File: src/rtl/spectrum_pkg.sv
// ---------------------------------------------------------------------------
// spectrum_pkg : shared types for the spectrum bar pipeline.  Rev 1.0
// ---------------------------------------------------------------------------
`default_nettype none

package spectrum_pkg;
  localparam int NUM_BINS   = 16;
  localparam int HEIGHT_W   = 9;
  localparam int MAX_HEIGHT = 479;

  typedef logic [HEIGHT_W-1:0] height_t;
  typedef height_t heights_t [NUM_BINS];

  localparam height_t MAX_HEIGHT_H = height_t'(MAX_HEIGHT);

  typedef enum logic [1:0] {
    IDLE   = 2'd0,
    FETCH  = 2'd1,
    UPDATE = 2'd2,
    COMMIT = 2'd3
  } sched_state_t;
endpackage

`default_nettype wire

File: src/rtl/bar_decay_unit.sv
// ---------------------------------------------------------------------------
// bar_decay_unit : clamp one magnitude and apply peak-hold/decay.  Rev 1.0
// ---------------------------------------------------------------------------
`default_nettype none

module bar_decay_unit
  import spectrum_pkg::*;
#(
  parameter int DECAY_STEP = 4
) (
  input  height_t sample,
  input  height_t old,
  input  logic    decay_en,
  output height_t result
);

  localparam logic signed [HEIGHT_W:0] STEP_S = (HEIGHT_W+1)'(DECAY_STEP);

  height_t                    clamped;
  height_t                    floored;
  logic signed [HEIGHT_W:0]   decayed;

  always_comb begin
    clamped = (sample > MAX_HEIGHT_H) ? MAX_HEIGHT_H : sample;
    // One extra sign bit so old < DECAY_STEP goes negative instead of wrapping.
    decayed = $signed({1'b0, old}) - STEP_S;
    floored = decayed[HEIGHT_W] ? '0 : decayed[HEIGHT_W-1:0];
    result  = (decay_en && (floored > clamped)) ? floored : clamped;
  end

endmodule

`default_nettype wire

File: src/rtl/spectrum_frame_scheduler.sv
// ---------------------------------------------------------------------------
// spectrum_frame_scheduler : per-frame fetch, decay and atomic commit of bar
// heights for the VGA bar renderer.  Rev 1.0
// ---------------------------------------------------------------------------
`default_nettype none

module spectrum_frame_scheduler
  import spectrum_pkg::*;
#(
  parameter int ADDR_W     = 13,
  parameter int BANK_W     = 4,
  parameter int DECAY_STEP = 4,
  parameter int FRAME_DIV  = 1
) (
  input  logic              CLOCK_50,
  input  logic              reset,
  input  logic              frame_end,
  input  logic [BANK_W-1:0] bank_sel,
  input  logic              decay_en,
  output logic              mem_req,
  output logic [ADDR_W-1:0] mem_addr,
  input  logic              mem_ack,
  input  height_t           mem_rdata,
  output heights_t          heights,
  output logic              loaded,
  output logic              busy,
  output logic              overrun
);

  localparam int BIN_W = $clog2(NUM_BINS);
  localparam int CNT_W = $clog2(FRAME_DIV + 1);
  localparam int SUM_W = BANK_W + BIN_W + 1;

  sched_state_t      state;
  logic [BIN_W-1:0]  bin;
  logic [BANK_W-1:0] bank;
  logic [CNT_W-1:0]  frame_cnt;
  height_t           sample;
  heights_t          shadow;
  height_t           new_height;

  function automatic logic [ADDR_W-1:0] addr_of(input logic [BANK_W-1:0] b,
                                                input logic [BIN_W-1:0]  i);
    logic [SUM_W-1:0] full;
    full = SUM_W'(b) * SUM_W'(NUM_BINS) + SUM_W'(i);
    return ADDR_W'(full);
  endfunction

  bar_decay_unit #(
    .DECAY_STEP(DECAY_STEP)
  ) u_decay (
    .sample  (sample),
    .old     (heights[bin]),
    .decay_en(decay_en),
    .result  (new_height)
  );

  always_ff @(posedge CLOCK_50) begin
    if (reset) begin
      state     <= IDLE;
      bin       <= '0;
      bank      <= '0;
      frame_cnt <= '0;
      sample    <= '0;
      mem_req   <= 1'b0;
      mem_addr  <= '0;
      loaded    <= 1'b0;
      busy      <= 1'b0;
      overrun   <= 1'b0;
      for (int i = 0; i < NUM_BINS; i++) begin
        heights[i] <= '0;
        shadow[i]  <= '0;
      end
    end else begin
      loaded <= 1'b0;
      if (frame_end && (state != IDLE))
        overrun <= 1'b1;

      case (state)
        IDLE: begin
          if (frame_end) begin
            if (frame_cnt == CNT_W'(FRAME_DIV - 1)) begin
              frame_cnt <= '0;
              bank      <= bank_sel;
              bin       <= '0;
              mem_addr  <= addr_of(bank_sel, '0);
              mem_req   <= 1'b1;
              busy      <= 1'b1;
              state     <= FETCH;
            end else begin
              frame_cnt <= frame_cnt + 1'b1;
            end
          end
        end
        FETCH: begin
          if (mem_req && mem_ack) begin
            sample  <= mem_rdata;
            mem_req <= 1'b0;
            state   <= UPDATE;
          end
        end
        UPDATE: begin
          shadow[bin] <= new_height;
          if (bin == BIN_W'(NUM_BINS - 1)) begin
            state <= COMMIT;
          end else begin
            bin      <= bin + 1'b1;
            mem_addr <= addr_of(bank, bin + 1'b1);
            mem_req  <= 1'b1;
            state    <= FETCH;
          end
        end
        COMMIT: begin
          // Whole frame lands on one edge so the renderer never sees a mix.
          heights <= shadow;
          loaded  <= 1'b1;
          busy    <= 1'b0;
          state   <= IDLE;
        end
        default: state <= IDLE;
      endcase
    end
  end

endmodule

`default_nettype wire

File: config.mk
export PLATFORM = ihp-sg13g2
export DESIGN_NAME = spectrum_frame_scheduler
export DESIGN_NICKNAME = d
export VERILOG_FILES = /design/src/rtl/spectrum_pkg.sv /design/src/rtl/bar_decay_unit.sv /design/src/rtl/spectrum_frame_scheduler.sv
export SDC_FILE = /design/constraint.sdc
export NUM_CORES = 1
export LEC_CHECK = 0
export BUFFER_PORTS_ARGS = -buffer_cell sg13g2_buf_4
export CAP_MARGIN = 20
export CORE_AREA = 20 20 306 309
export CTS_CLUSTER_DIAMETER = 200
export CTS_CLUSTER_SIZE = 7
export DETAILED_ROUTE_END_ITERATION = 16
export DIE_AREA = 0 0 326 329
export PLACE_DENSITY_LB_ADDON = 0.15
export SLEW_MARGIN = 20
export SYNTH_ARGS = -nofsm -noshare
export SYNTH_HDL_FRONTEND = slang
export SYNTH_SLANG_ARGS = --single-unit
File: constraint.sdc
create_clock -name CLOCK_50 -period 2.2 [get_ports CLOCK_50]
set_clock_uncertainty 0.1 [all_clocks]
set_input_delay 0.33 -clock CLOCK_50 [delete_from_list [all_inputs] [get_ports CLOCK_50]]
set_output_delay 0.33 -clock CLOCK_50 [all_outputs]
set_load 0.01 [all_outputs]
* Word-level counts from Yosys, hierarchy flattened *
Cells that the tools add are included.
Widths: inputs -> output; s select.

word-level totals
  register bits after elaboration = 325
  input bits = 18
  output and inout bits = 161
  logic and storage cells = 106

operators by class
  $add $sub $neg = 4
  $lt $le $gt $ge = 4
  equality and inequality tests = 8
  mux-type cells = 30
  bitwise gates (word level) = 2
  reductions and logical operators = 16

operators by type and width
  cell                  count
  $bwmux 144            1
  $mux 9                6
  $mux 13               3
  $bmux 9 s4            1
  $demux 9 s4           1
  $pmux 13 s2           1
  $mux 4                3
  $sub 9x3->10 const B  1
  $add 8x4->9           1
  $gt 9x9->1            1
  $gt 9x9->1 const B    1
  $reduce_and 3->1      3
  $mux 2                4
  $ne 2x2->1 const B    4
  $pmux 2 s4            1
  $pmux 4 s2            1
  $mux 1                6
  $reduce_bool 2->1     3
  $ge 5x5->1 const B    1
  $lt 5x1->1 const B    1
  $not 4->5             1
  $reduce_and 5->1      1
  $add 4x1->4 const B   1
  $eq 2x2->1 const B    2
  other kinds (11)      15

* Longest topological paths before layout *
Gate-level depths: netlist (run 1).

  word-level depth = 10
  gate-level depth with buffers = 19
  depth with buffers taken out = 10

* Modules after synthesis *
From an unflattened synthesis (run 1), not the netlist that was laid out.

second synthesis, totals
  cells, all modules = 1554
  area total of the unflattened synthesis = 27670.7 µm²

by module, submodules not included
  module                    times used  cells an instance  area an instance (µm²)  seq. area each (µm²)
  spectrum_frame_scheduler  1           1452               26623.8                 15431.5
  bar_decay_unit            1           102                1046.9                  0.0

* Least setup slack after synthesis (run 1) *
OpenSTA, ideal clock, no wires.

  path type = flip-flop to flip-flop
  start = reg bin[1]
  end = reg shadow[131] in the netlist's numbering
  library setup time = 0.129 ns
  data arrival time = 2.271 ns
  required time = 1.971 ns
  path slack = -0.300 ns
  cell stages (with the launch flop) = 17
  buffers on the path = 6
  period minus slack after synthesis = 2.500 ns
  cell sequence = dfrbpq_1 buf_16 mux2_1 mux4_1 buf_4 or4_1 a21oi_2 and2_1 buf_8 mux2_1 and4_1 a221oi_1 buf_4 mux2_1 buf_8 buf_16 o21ai_1

on the way
  word-level cells in the longest chain between the ends = 10
  elaborated cells on any way between the ends = 15
  those cells by class = add/sub: 1; order compare: 3; mux: 8; bitwise: 1; reduce/logical: 2

ends and longest elaborated chain
  element                                     line                                                             source
  start, declared                             spectrum_frame_scheduler.sv:35                                   logic [BIN_W-1:0] bin;
  start signal, assigned                      spectrum_frame_scheduler.sv:107                                  bin <= bin + 1'b1;
  $not 4->5 (implied by the code) *           spectrum_frame_scheduler.sv:53, spectrum_frame_scheduler.sv:103
  $bmux 9 s4                                  spectrum_frame_scheduler.sv:53                                   .old (heights[bin]),
  $mux 9 (implied by the code) (2 in series)  spectrum_frame_scheduler.sv:53
  $sub 9x3->10                                bar_decay_unit.sv:26                                             decayed = $signed({1'b0, old}) - STEP_S;
  $mux 9                                      bar_decay_unit.sv:27                                             floored = decayed[HEIGHT_W] ? '0 : decayed[HEIGHT_W-1:0];
  $gt 9x9->1                                  bar_decay_unit.sv:28                                             result = (decay_en && (floored > clamped)) ? floored : clamped;
  $logic_and 1x1->1                           bar_decay_unit.sv:28
  $mux 9                                      bar_decay_unit.sv:28
  $bwmux 144 *                                spectrum_frame_scheduler.sv:103                                  shadow[bin] <= new_height;
  end signal, assigned by index               spectrum_frame_scheduler.sv:103
  end, declared                               spectrum_frame_scheduler.sv:39                                   heights_t shadow;

Mark *: on every way between the ends. The rest lies on a longest branch, timed or not. The select of a mux whose other input is x is not followed.
A chain may end at the register's enable or synchronous reset.

* Final worst setup path (run 1) *
  start = reg bin[1]
  end = reg shadow[141] in the netlist's numbering

The elaborated chain is that of the path after synthesis.

==> impl_metrics.toml, run 1 <==
[synthesis]
syn_area_sq_mm = 0.0274
synth_comb_area_leader = "simple AND/OR/NAND/NOR gates"
synth.yosys.seq_area_share_pct = 56.2
synthCells = 1527
ys_warn_count = 1
synth-compound-area-share_pct = 14.8
synth.area.mux_share_pct = 6.58
synth_seq_cells = 315
synthSimpleGateAreaFrac_pct = 16.2
syn_avg_cell_area_sq_um = 18.0
yosysUniqueCellTypes = 33
synth_flop_cell = "dfrbpq_1"
synth_xor_xnor_area_share_pct = 0.264

[sta]
final.setup.tns_ns = -40.36
rsz0062_at_grt = "yes"
finalMaxSlewViolations = 0
setup_viol = 132
drv_fanout = 0
finalCritPeriodShare_pct = 116
slew_headroom_pct = 81.7
fin_crit_ns = 2.55
tightest_slew_ns = 0.459
timing.fmax_ghz = 0.392
timing.final.ws_setup_ns = -0.349
hold_viol_final = 0

[run_status]
violations = "negative setup slack"
outcome = "finished with violations"

[power]
power.switching_w = 0.00207
vdd_drop_max_mv = 16.3
power.share.clock_pct = 41.2
internal_power_w = 0.0117
p_seq_share_pct = 56.8
swShare_pct = 15.1
pwr-share-comb_pct = 2.0
pwr_density_cell_mw_per_mm2 = 372
leakage_nw = 2970
total_power_w = 0.0137

[clock_network]
clk_pin_slew_ns = 0.02
hold_buffers = 0
clk_path_buf_depth = 3
clock_sinks = 315
cts_max_level = 3
cts_made_buffers = 54
clock-root-buffer = "buf_16"
cts_tree = "built"
clock_latency_ns = 0.28

[routing]
drc = 0
routed_via_density = 5.53
wl_per_cell_microns = 31.1
wl_metal3_microns = 33600
vias = 12700
dr.pass1.iters = 4
drt_first_iter_violations = 560
metal4WireLength_microns = 1160
wl_microns = 71700
ant_nets = 0
wirelength_metal2_microns = 37000

[grt]
grt_pass1_vias = 13700
grt_first_pass_wirelength_microns = 105000
overflow = 0
track_usage_pct = 8.71
grt_max_degree = 9
antenna_found_initial = 0

[place]
dp_hpwl_microns = 59000
gp_congestion = 0.526
place_ws_ns = -0.390
placed_area_sq_mm = 0.0339
io_buffers = 173

[cells_and_area]
area_growth_pct = 34.5
stdcell_area_sq_mm = 0.0369
drive_gt1_share_pct = 17.3
fin_nets = 2317
antenna_cells = 0

[worst_setup_path]
rr_startpoint = "bin[1]"
crit_required_ns = 2.24
cp_common_cell = "mux2_1"
slowest_delay_ns = 0.28
end_kind = "flop"
startpoint_type = "flop"
critPathKind = "flop to flop"
cp.arrival_ns = 2.59
path_cells = "buf_4 -> mux2_1 -> mux4_1 -> or4_1 -> a21oi_2 -> and2_1 -> mux2_1 -> and4_1 -> a221oi_1 -> buf_2 -> mux2_2 -> buf_1 -> o21ai_1"
crit_start = "bin[1]"
slowest_stage = "mux4_1"
cp_max_fo = 5

[run]
drv_cap = 0

[die]
die_w_microns = 326
num_tap_cells = 0
ios = 179
die_y_microns = 329
fp.coreArea_sq_mm = 0.0810
die-area_sq_mm = 0.107
initial_utilization_pct = 33.9
fp-row-count = 75

[worst_hold_path]
min_path_type = "input port to flop"
hold_start = "mem_rdata[7]"
stage by stage:
step / hold slack, ns / util [%] / cells
after global routing: 0.0605 / 45.6 / 2304
after global placement: 0.182 / 41.9 / 2234
after detailed placement: 0.185 / 41.9 / 2234
after CTS: 0.0565 / 45.4 / 2299
after floorplan: 0.166 / - / 1845
final: 0.121 / 45.6 / 2304
routing by layer:
layer | global-route usage (%) | share of wire (%)
Metal2 | 20.5 | 52
Metal3 | 14.8 | 47
Metal4 | 0.168 | 1.6
Metal5 | 0 | 0
final cells by class:
type	count	area, sq um
Tie cell	320	2320
Multi-Input combinational cell	1052	10600
Sequential cell	315	15400
Inverter	10	59.9
Timing Repair Buffer	546	5880
Fill cell	4848	44100
Clock buffer	61	2610
worst paths after layout:
path                      end  slack [ns]  cells after the start
setup reg to reg  shadow[141]       -0.35                     13
setup / recovery  shadow[141]       -0.35                     13
hold reg to reg    shadow[25]        0.19                      2
hold / removal      sample[7]        0.12                      3
cells by family after synthesis:
family	Yosys count
muxes	61
DFF	315
xor gates and xnor gates	5
and+or+nand+nor	575
buffers and inverters	158
other	2
AOI/OAI and AO/OA	411
repair_timing:
item                       in CTS  in global routing
setup buffers                   4                  5
pin swaps                       3                  8
setup endpoints to repair     144                148
cloned                          0                  0
resized for setup              38                 11
power by group through the flow:
stage	Sequential (W)	Combinational (W)	Clock, W
after floorplan	0.00786	0.000174	0
after global placement	0.00786	0.000255	0
after detailed placement	0.00786	0.000256	0
after CTS	0.00780	0.000263	0.00569
after global routing	0.00779	0.000306	0.00590
final	0.00780	0.000270	0.00566
critical path: cells and delay by family (launching register included):
kind                   cells  cell delay (ns)
AO/OA/AOI/OAI              3             0.34
buffers and inverters      3             0.41
flip-flops                 1             0.25
multiplexers               4             0.84
AND/OR/NAND/NOR            3             0.47
sequential cells by signal (all words and copies together), names as in the netlist:
| signal | count |
|---|---|
| heights | 144 |
| shadow | 144 |
| sample | 9 |
| mem_addr | 5 |
| bank | 4 |
| bin | 3 |
| state | 2 |
| busy | 1 |
| loaded | 1 |
| mem_req | 1 |
| overrun | 1 |
synth_stat cells (all sizes together), types with 3 or more instances:
library cell  number  area share (%)
a21oi            255             9.4
a221oi             3            0.16
a22oi             11            0.43
and2              18            0.60
and4               3            0.16
buf              148             5.7
dfrbpq           315              56
inv               10            0.22
mux2              26             1.7
mux4              35             4.9
nand2            378              10
nand2b             7            0.23
nand3             56             1.9
nand3b             4            0.19
nor2              67             1.8
nor2b              4            0.13
nor3              25            0.83
o21ai            140             4.6
or2                8            0.26
xnor2              4            0.21
placed cells by master, fill, tap and decap left out, types with 3 or more instances in the layout:
| master | count |
|---|---|
| nor3_1 | 24 |
| buf_8 | 30 |
| a21oi_1 | 174 |
| buf_2 | 30 |
| or2_1 | 8 |
| xnor2_1 | 4 |
| nand3b_1 | 4 |
| buf_4 | 184 |
| o21ai_1 | 140 |
| buf_16 | 58 |
| mux2_1 | 17 |
| tiehi | 315 |
| mux2_2 | 9 |
| mux4_1 | 35 |
| nand2b_1 | 7 |
| dfrbpq_1 | 314 |
| nor2b_1 | 4 |
| a21oi_2 | 81 |
| tielo | 5 |
| and4_1 | 3 |
| nor2_1 | 66 |
| a221oi_1 | 3 |
| nand3_1 | 56 |
| inv_1 | 9 |
| buf_1 | 305 |
| nand2_1 | 378 |
| and2_1 | 18 |
| a22oi_1 | 11 |
No activity file was read; power rests on OpenSTA's default activity.
==> inputs of run 2 (changes only) <==
--- a/config.mk
+++ b/config.mk
@@ -5,13 +5,14 @@
 export SDC_FILE = /design/constraint.sdc
 export NUM_CORES = 1
 export LEC_CHECK = 0
+export ABC_AREA = 1
 export BUFFER_PORTS_ARGS = -buffer_cell sg13g2_buf_4
 export CAP_MARGIN = 20
-export CORE_AREA = 20 20 306 309
+export CORE_AREA = 20 20 303 306
 export CTS_CLUSTER_DIAMETER = 200
 export CTS_CLUSTER_SIZE = 7
 export DETAILED_ROUTE_END_ITERATION = 16
-export DIE_AREA = 0 0 326 329
+export DIE_AREA = 0 0 323 326
 export PLACE_DENSITY_LB_ADDON = 0.15
 export SLEW_MARGIN = 20
 export SYNTH_ARGS = -nofsm -noshare
==> constraint.sdc (replaced) <==
create_clock -name CLOCK_50 -period 2.65 [get_ports CLOCK_50]
set_clock_uncertainty 0.1 [all_clocks]
set_input_delay 0.3975 -clock CLOCK_50 [delete_from_list [all_inputs] [get_ports CLOCK_50]]
set_output_delay 0.3975 -clock CLOCK_50 [all_outputs]
set_load 0.01 [all_outputs]
==> impl_metrics.toml, run 2 <==
[grt]
grt_pass1_vias = 13000
track_usage_pct = 8.75
grt_first_pass_wirelength_microns = 103000
grt_max_degree = 9
overflow = 0
antenna_found_initial = 0

[clock_network]
clk_path_buf_depth = 3
cts_max_level = 3
cts_made_buffers = 54
clock_sinks = 315
clock-root-buffer = "buf_16"
clk_pin_slew_ns = 0.03
clock_latency_ns = 0.28
cts_tree = "built"
hold_buffers = 0

[synthesis]
synth_top_cell_area_share_pct = 57.3
synth_flop_cell = "dfrbpq_1"
ys_warn_count = 1
yosys-top-cells-area = "dfrbpq_1 (57%), o21ai_1 (11%), a21oi_1 (8.6%)"
yosys.area.top_type = "dfrbpq_1"
yosysUniqueCellTypes = 30
syn_area_sq_mm = 0.0269
syn_avg_cell_area_sq_um = 16.9
synthCells = 1593
synth.yosys.seq_area_share_pct = 57.3
netlist_top_cells_count = "o21ai_1 (318), dfrbpq_1 (315), a21oi_1 (255)"
synth_most_common_cell = "o21ai_1"
synth_seq_cells = 315

[die]
die-area_sq_mm = 0.105
ios = 179
die_y_microns = 326
initial_utilization_pct = 34.0
fp.coreArea_sq_mm = 0.0791
num_tap_cells = 0
die_w_microns = 323
fp-row-count = 74

[place]
placed_area_sq_mm = 0.0325
io_buffers = 173
dp_hpwl_microns = 57800
gp_congestion = 0.501

[sta]
drv_fanout = 0
setup_viol = 1
hold_viol_final = 0
timing.final.ws_setup_ns = -0.00154
timing.fmax_ghz = 0.377
rsz0062_at_grt = "yes"
fin_crit_ns = 2.65
tightest_slew_ns = 0.577
finalCritPeriodShare_pct = 100
slew_headroom_pct = 77.0
final.setup.tns_ns = -0.00154
finalMaxSlewViolations = 0

[cells_and_area]
reg.largest.list = "heights: 144 flops, shadow: 144 flops, sample: 9 flops"
layout_commonest_cell = "o21ai_1"
drive_gt1_share_pct = 21.0
stdcell_area_sq_mm = 0.0356
area_growth_pct = 32.2
most-common-layout-cells = "o21ai_1 (318), tiehi (315), dfrbpq_1 (313)"
antenna_cells = 0
fin_nets = 2269

[worst_setup_path]
cp_common_cell = "nand2_2"
crit_required_ns = 2.70
end_kind = "flop"
cp_max_fo = 6
critPathKind = "flop to flop"
slowest_delay_ns = 0.20
cp.arrival_ns = 2.70
startpoint_type = "flop"
slowest_stage = "dfrbpq_2"

[routing]
drc = 0
ant_nets = 0
wl_microns = 71700
vias = 12800
routed_via_density = 5.69
dr.pass1.iters = 4
drt_first_iter_violations = 605
wl_per_cell_microns = 31.8

[run_status]
violations = "negative setup slack"
outcome = "finished with violations"

[power]
pwr_density_cell_mw_per_mm2 = 377
leakage_nw = 2930
vdd_drop_max_mv = 12.6

[worst_hold_path]
min_path_type = "flop to flop"

[run]
drv_cap = 0
==> run 2: cell count changes in the layout (fill, tap and decap cells not counted), sizes merged, moves of 33 or more <==
cell / before / now
inv: 10 / 188
o21ai: 140 / 318
a22oi: 11 / 50
buf: 607 / 477
nand3: 56 / 23
a21oi: 255 / 335
nand2: 378 / 126
mux4: 35 / 0
==> run 2: layer usage <==
metal,vias up,track usage [%],wire [microns]
Metal5,-,0,0
Metal4,0,0.308,2340
Metal3,250,14.6,33100
Metal2,5929,20.6,36300
Metal1,6645,-,-
==> run 2: area by class of cell <==
type | instances | area [sq um]
Multi-Input combinational cell | 952 | 9180
Fill cell | 4804 | 43500
Inverter | 188 | 1060
Timing Repair Buffer | 420 | 4990
Sequential cell | 315 | 15400
Clock buffer | 57 | 2590
Tie cell | 320 | 2320
==> run 2: repair_timing <==
action / in CTS / in global routing
pin swaps: 1 / 17
setup buffers: 1 / 18
endpoints found under the setup margin: 108 / 128
resized for setup: 2 / 66
==> run 2: report_power, final <==
group / total (W) / switching (W) / internal, W
combinational: 0.00193 / 0.00117 / 0.000760
clock: 0.00465 / 0.00153 / 0.00312
sequential: 0.00683 / 0.000131 / 0.00670
==> run 2: worst max-delay path, delay by kind of cell (launching register included) <==
kind                   cells  cell delay (ns)
AO/OA/AOI/OAI              1             0.07
buffers and inverters      7             0.66
flip-flops                 1             0.20
AND/OR/NAND/NOR           24             1.48
==> run 2: logic make-up (layout without fill, tap and decap cells) <==
family | Yosys count | in the layout | synth area share, %
buf+inv | 324 | 665 | 9.12
flops | 315 | 315 | 57.3
compound gates | 703 | 703 | 25.6
simple gates | 246 | 246 | 7.68
other cells | 2 | 320 | 0.0539
xor+xnor | 3 | 3 | 0.162
==> run 2: stage by stage <==
| step | worst slack [ns] | utilization (%) | total power [W] | hold slack, ns | std cells |
|---|---|---|---|---|---|
| after global placement | -0.00478 | 41.1 | 0.00869 | 0.183 | 2176 |
| final | -0.00154 | 45.0 | 0.0134 | 0.198 | 2252 |
| after floorplan | 0.315 | - | 0.00782 | 0.167 | 1911 |
| after global routing | -0.137 | 45.0 | 0.0138 | 0.163 | 2252 |
| after CTS | 0.000495 | 44.4 | 0.0134 | 0.146 | 2234 |
| after detailed placement | -0.0642 | 41.1 | 0.00871 | 0.188 | 2176 |
==> run 2: final timing paths <==
kind,startpoint,end,slack [ns],cells past startpoint
min reg2reg,sample[4],sample[4],0.20,2
min,sample[4],sample[4],0.20,2
max,bin[1],shadow[32],-0.002,32
max reg2reg,bin[1],shadow[32],-0.002,32
==> inputs of run 3 (changes only) <==
==> constraint.sdc (replaced) <==
create_clock -name CLOCK_50 -period 3.2 [get_ports CLOCK_50]
set_clock_uncertainty 0.1 [all_clocks]
set_input_delay 0.48 -clock CLOCK_50 [delete_from_list [all_inputs] [get_ports CLOCK_50]]
set_output_delay 0.48 -clock CLOCK_50 [all_outputs]
set_load 0.01 [all_outputs]
==> impl_metrics.toml, run 3 (synthesized netlist as in run 2, its figures left out) <==
[routing]
wl_microns = 70200
dr.pass1.iters = 4
routed_via_density = 5.72
wl_per_cell_microns = 31.9
drt_first_iter_violations = 576
ant_nets = 0
drc = 0
vias = 12600

[worst_setup_path]
slowest_delay_ns = 0.26
end_kind = "flop"
cp.arrival_ns = 3.03
startpoint_type = "flop"
path_buf_inv = 7
slowest_stage = "dfrbpq_2"
path_cells = "buf_2 -> nand2_2 -> inv_8 -> buf_2 -> buf_1 -> a22oi_1 -> nand2_1 -> a22oi_1 -> and2_1 -> nand3_1 -> buf_4 -> nand2_1 -> a22oi_1 -> nand2_2 -> nand2_2 -> nand2_2 -> nand2_2 -> nand2_2 -> nand2_2 -> buf_1 -> nand3_1 -> nand2_2 -> buf_4 -> a21oi_1"
cp_max_fo = 8
crit_required_ns = 3.24
cp_common_cell = "nand2_2"
critPathTopFamily = "simple AND/OR/NAND/NOR gates"
critPathKind = "flop to flop"

[grt]
metal3_usage_pct = 14.8
top_usage_layer = "Metal2"
grt_max_degree = 9
overflow = 0
metal4_usage_pct = 0.0400
grt_pass1_vias = 12800
track_usage_pct = 8.60
use_metal2_pct = 20.1
antenna_found_initial = 0
grt_first_pass_wirelength_microns = 101000

[cells_and_area]
reg.largest.list = "heights: 144 flops, shadow: 144 flops, sample: 9 flops"
antenna_cells = 0
fillers = 4803
stdcell_area_sq_mm = 0.0344
most-common-layout-cells = "o21ai_1 (318), tiehi (315), dfrbpq_1 (313)"
drive_gt1_share_pct = 18.1
area_growth_pct = 28.0
multi_input_area_sq_mm = 0.00901
fin_nets = 2215
layout_commonest_cell = "o21ai_1"
regArea_sq_mm = 0.0154
stdcell_count = 2198

[place]
io_buffers = 173
dp_cells = 2140
placed_area_sq_mm = 0.0318
dp_hpwl_microns = 56700
gp_congestion = 0.500

[clock_network]
hold_buffers = 0
clock_sinks = 315
cts_made_buffers = 54
clock-root-buffer = "buf_16"
clock_latency_ns = 0.28
clk_pin_slew_ns = 0.02
cts_max_level = 3
cts_tree = "built"
clk_path_buf_depth = 3

[sta]
finalCritPeriodShare_pct = 93.6
hold_ws_ns = 0.204
tightest_slew_ns = 0.650
slew_headroom_pct = 74.1
hold_viol_final = 0
timing.fmax_ghz = 0.334
drv_fanout = 0
finalMaxSlewViolations = 0
setup_viol = 0
fin_crit_ns = 3.00

[die]
die-area_sq_mm = 0.105
ios = 179
fp-row-count = 74
initial_utilization_pct = 34.0
die_y_microns = 326
fp.coreArea_sq_mm = 0.0791
die_w_microns = 323
num_tap_cells = 0

[power]
vdd_drop_max_mv = 5.48
pwr_density_cell_mw_per_mm2 = 313
leakage_nw = 2990

[worst_hold_path]
min_path_type = "flop to flop"

[run]
drv_cap = 0

[run_status]
outcome = "finished, final reports clean"
[run 3: routing by layer]
layer	vias up	wire length, microns
Metal5	-	3
Metal4	2	1500
Metal3	199	33100
Metal2	5826	35600
Metal1	6536	-
[run 3: tightest hold or removal path, cell delays in order (launching register included)]
cell and delay (ns):
dfrbpq_1 0.18, inv_1 0.04, a21oi_1 0.05
[run 3: worst paths after layout]
check / slack [ns] / cells past startpoint / end / startpoint
min reg2reg: 0.20 / 2 / sample[4] / sample[4]
max reg2reg: 0.20 / 24 / shadow[51] / bin[0]
max: 0.20 / 24 / shadow[51] / bin[0]
min: 0.20 / 2 / sample[4] / sample[4]
[run 3: layout make-up]
| type | instances | area share, % |
|---|---|---|
| clock buffer | 57 | 7.51 |
| inverter | 188 | 3.09 |
| multi-input combinational | 952 | 26.2 |
| sequential | 315 | 44.8 |
| tie | 320 | 6.74 |
| timing repair buffer | 366 | 11.7 |
[run 3: where the power goes]
group	internal, W	switching (W)	total (W)
Clock	0.00259	0.00126	0.00385
Combinational	0.000371	0.000903	0.00127
Sequential	0.00555	0.000102	0.00565
[run 3: repair_timing]
item | CTS | global route
setup buffers | 0 | 1
gates resized for setup | 0 | 4
setup endpoints to repair | 0 | 128
[run 3: stage by stage]
stage	setup slack [ns]	TNS, ns	total power, W	utilization (%)
after floorplan	0.865	0	0.00647	-
after global placement	0.0825	0	0.00697	40.3
after detailed placement	0.0260	0	0.00697	40.3
after CTS	0.0217	0	0.0108	43.5
after global routing	-0.00603	-0.0164	0.0111	43.6
final	0.204	0	0.0108	43.6
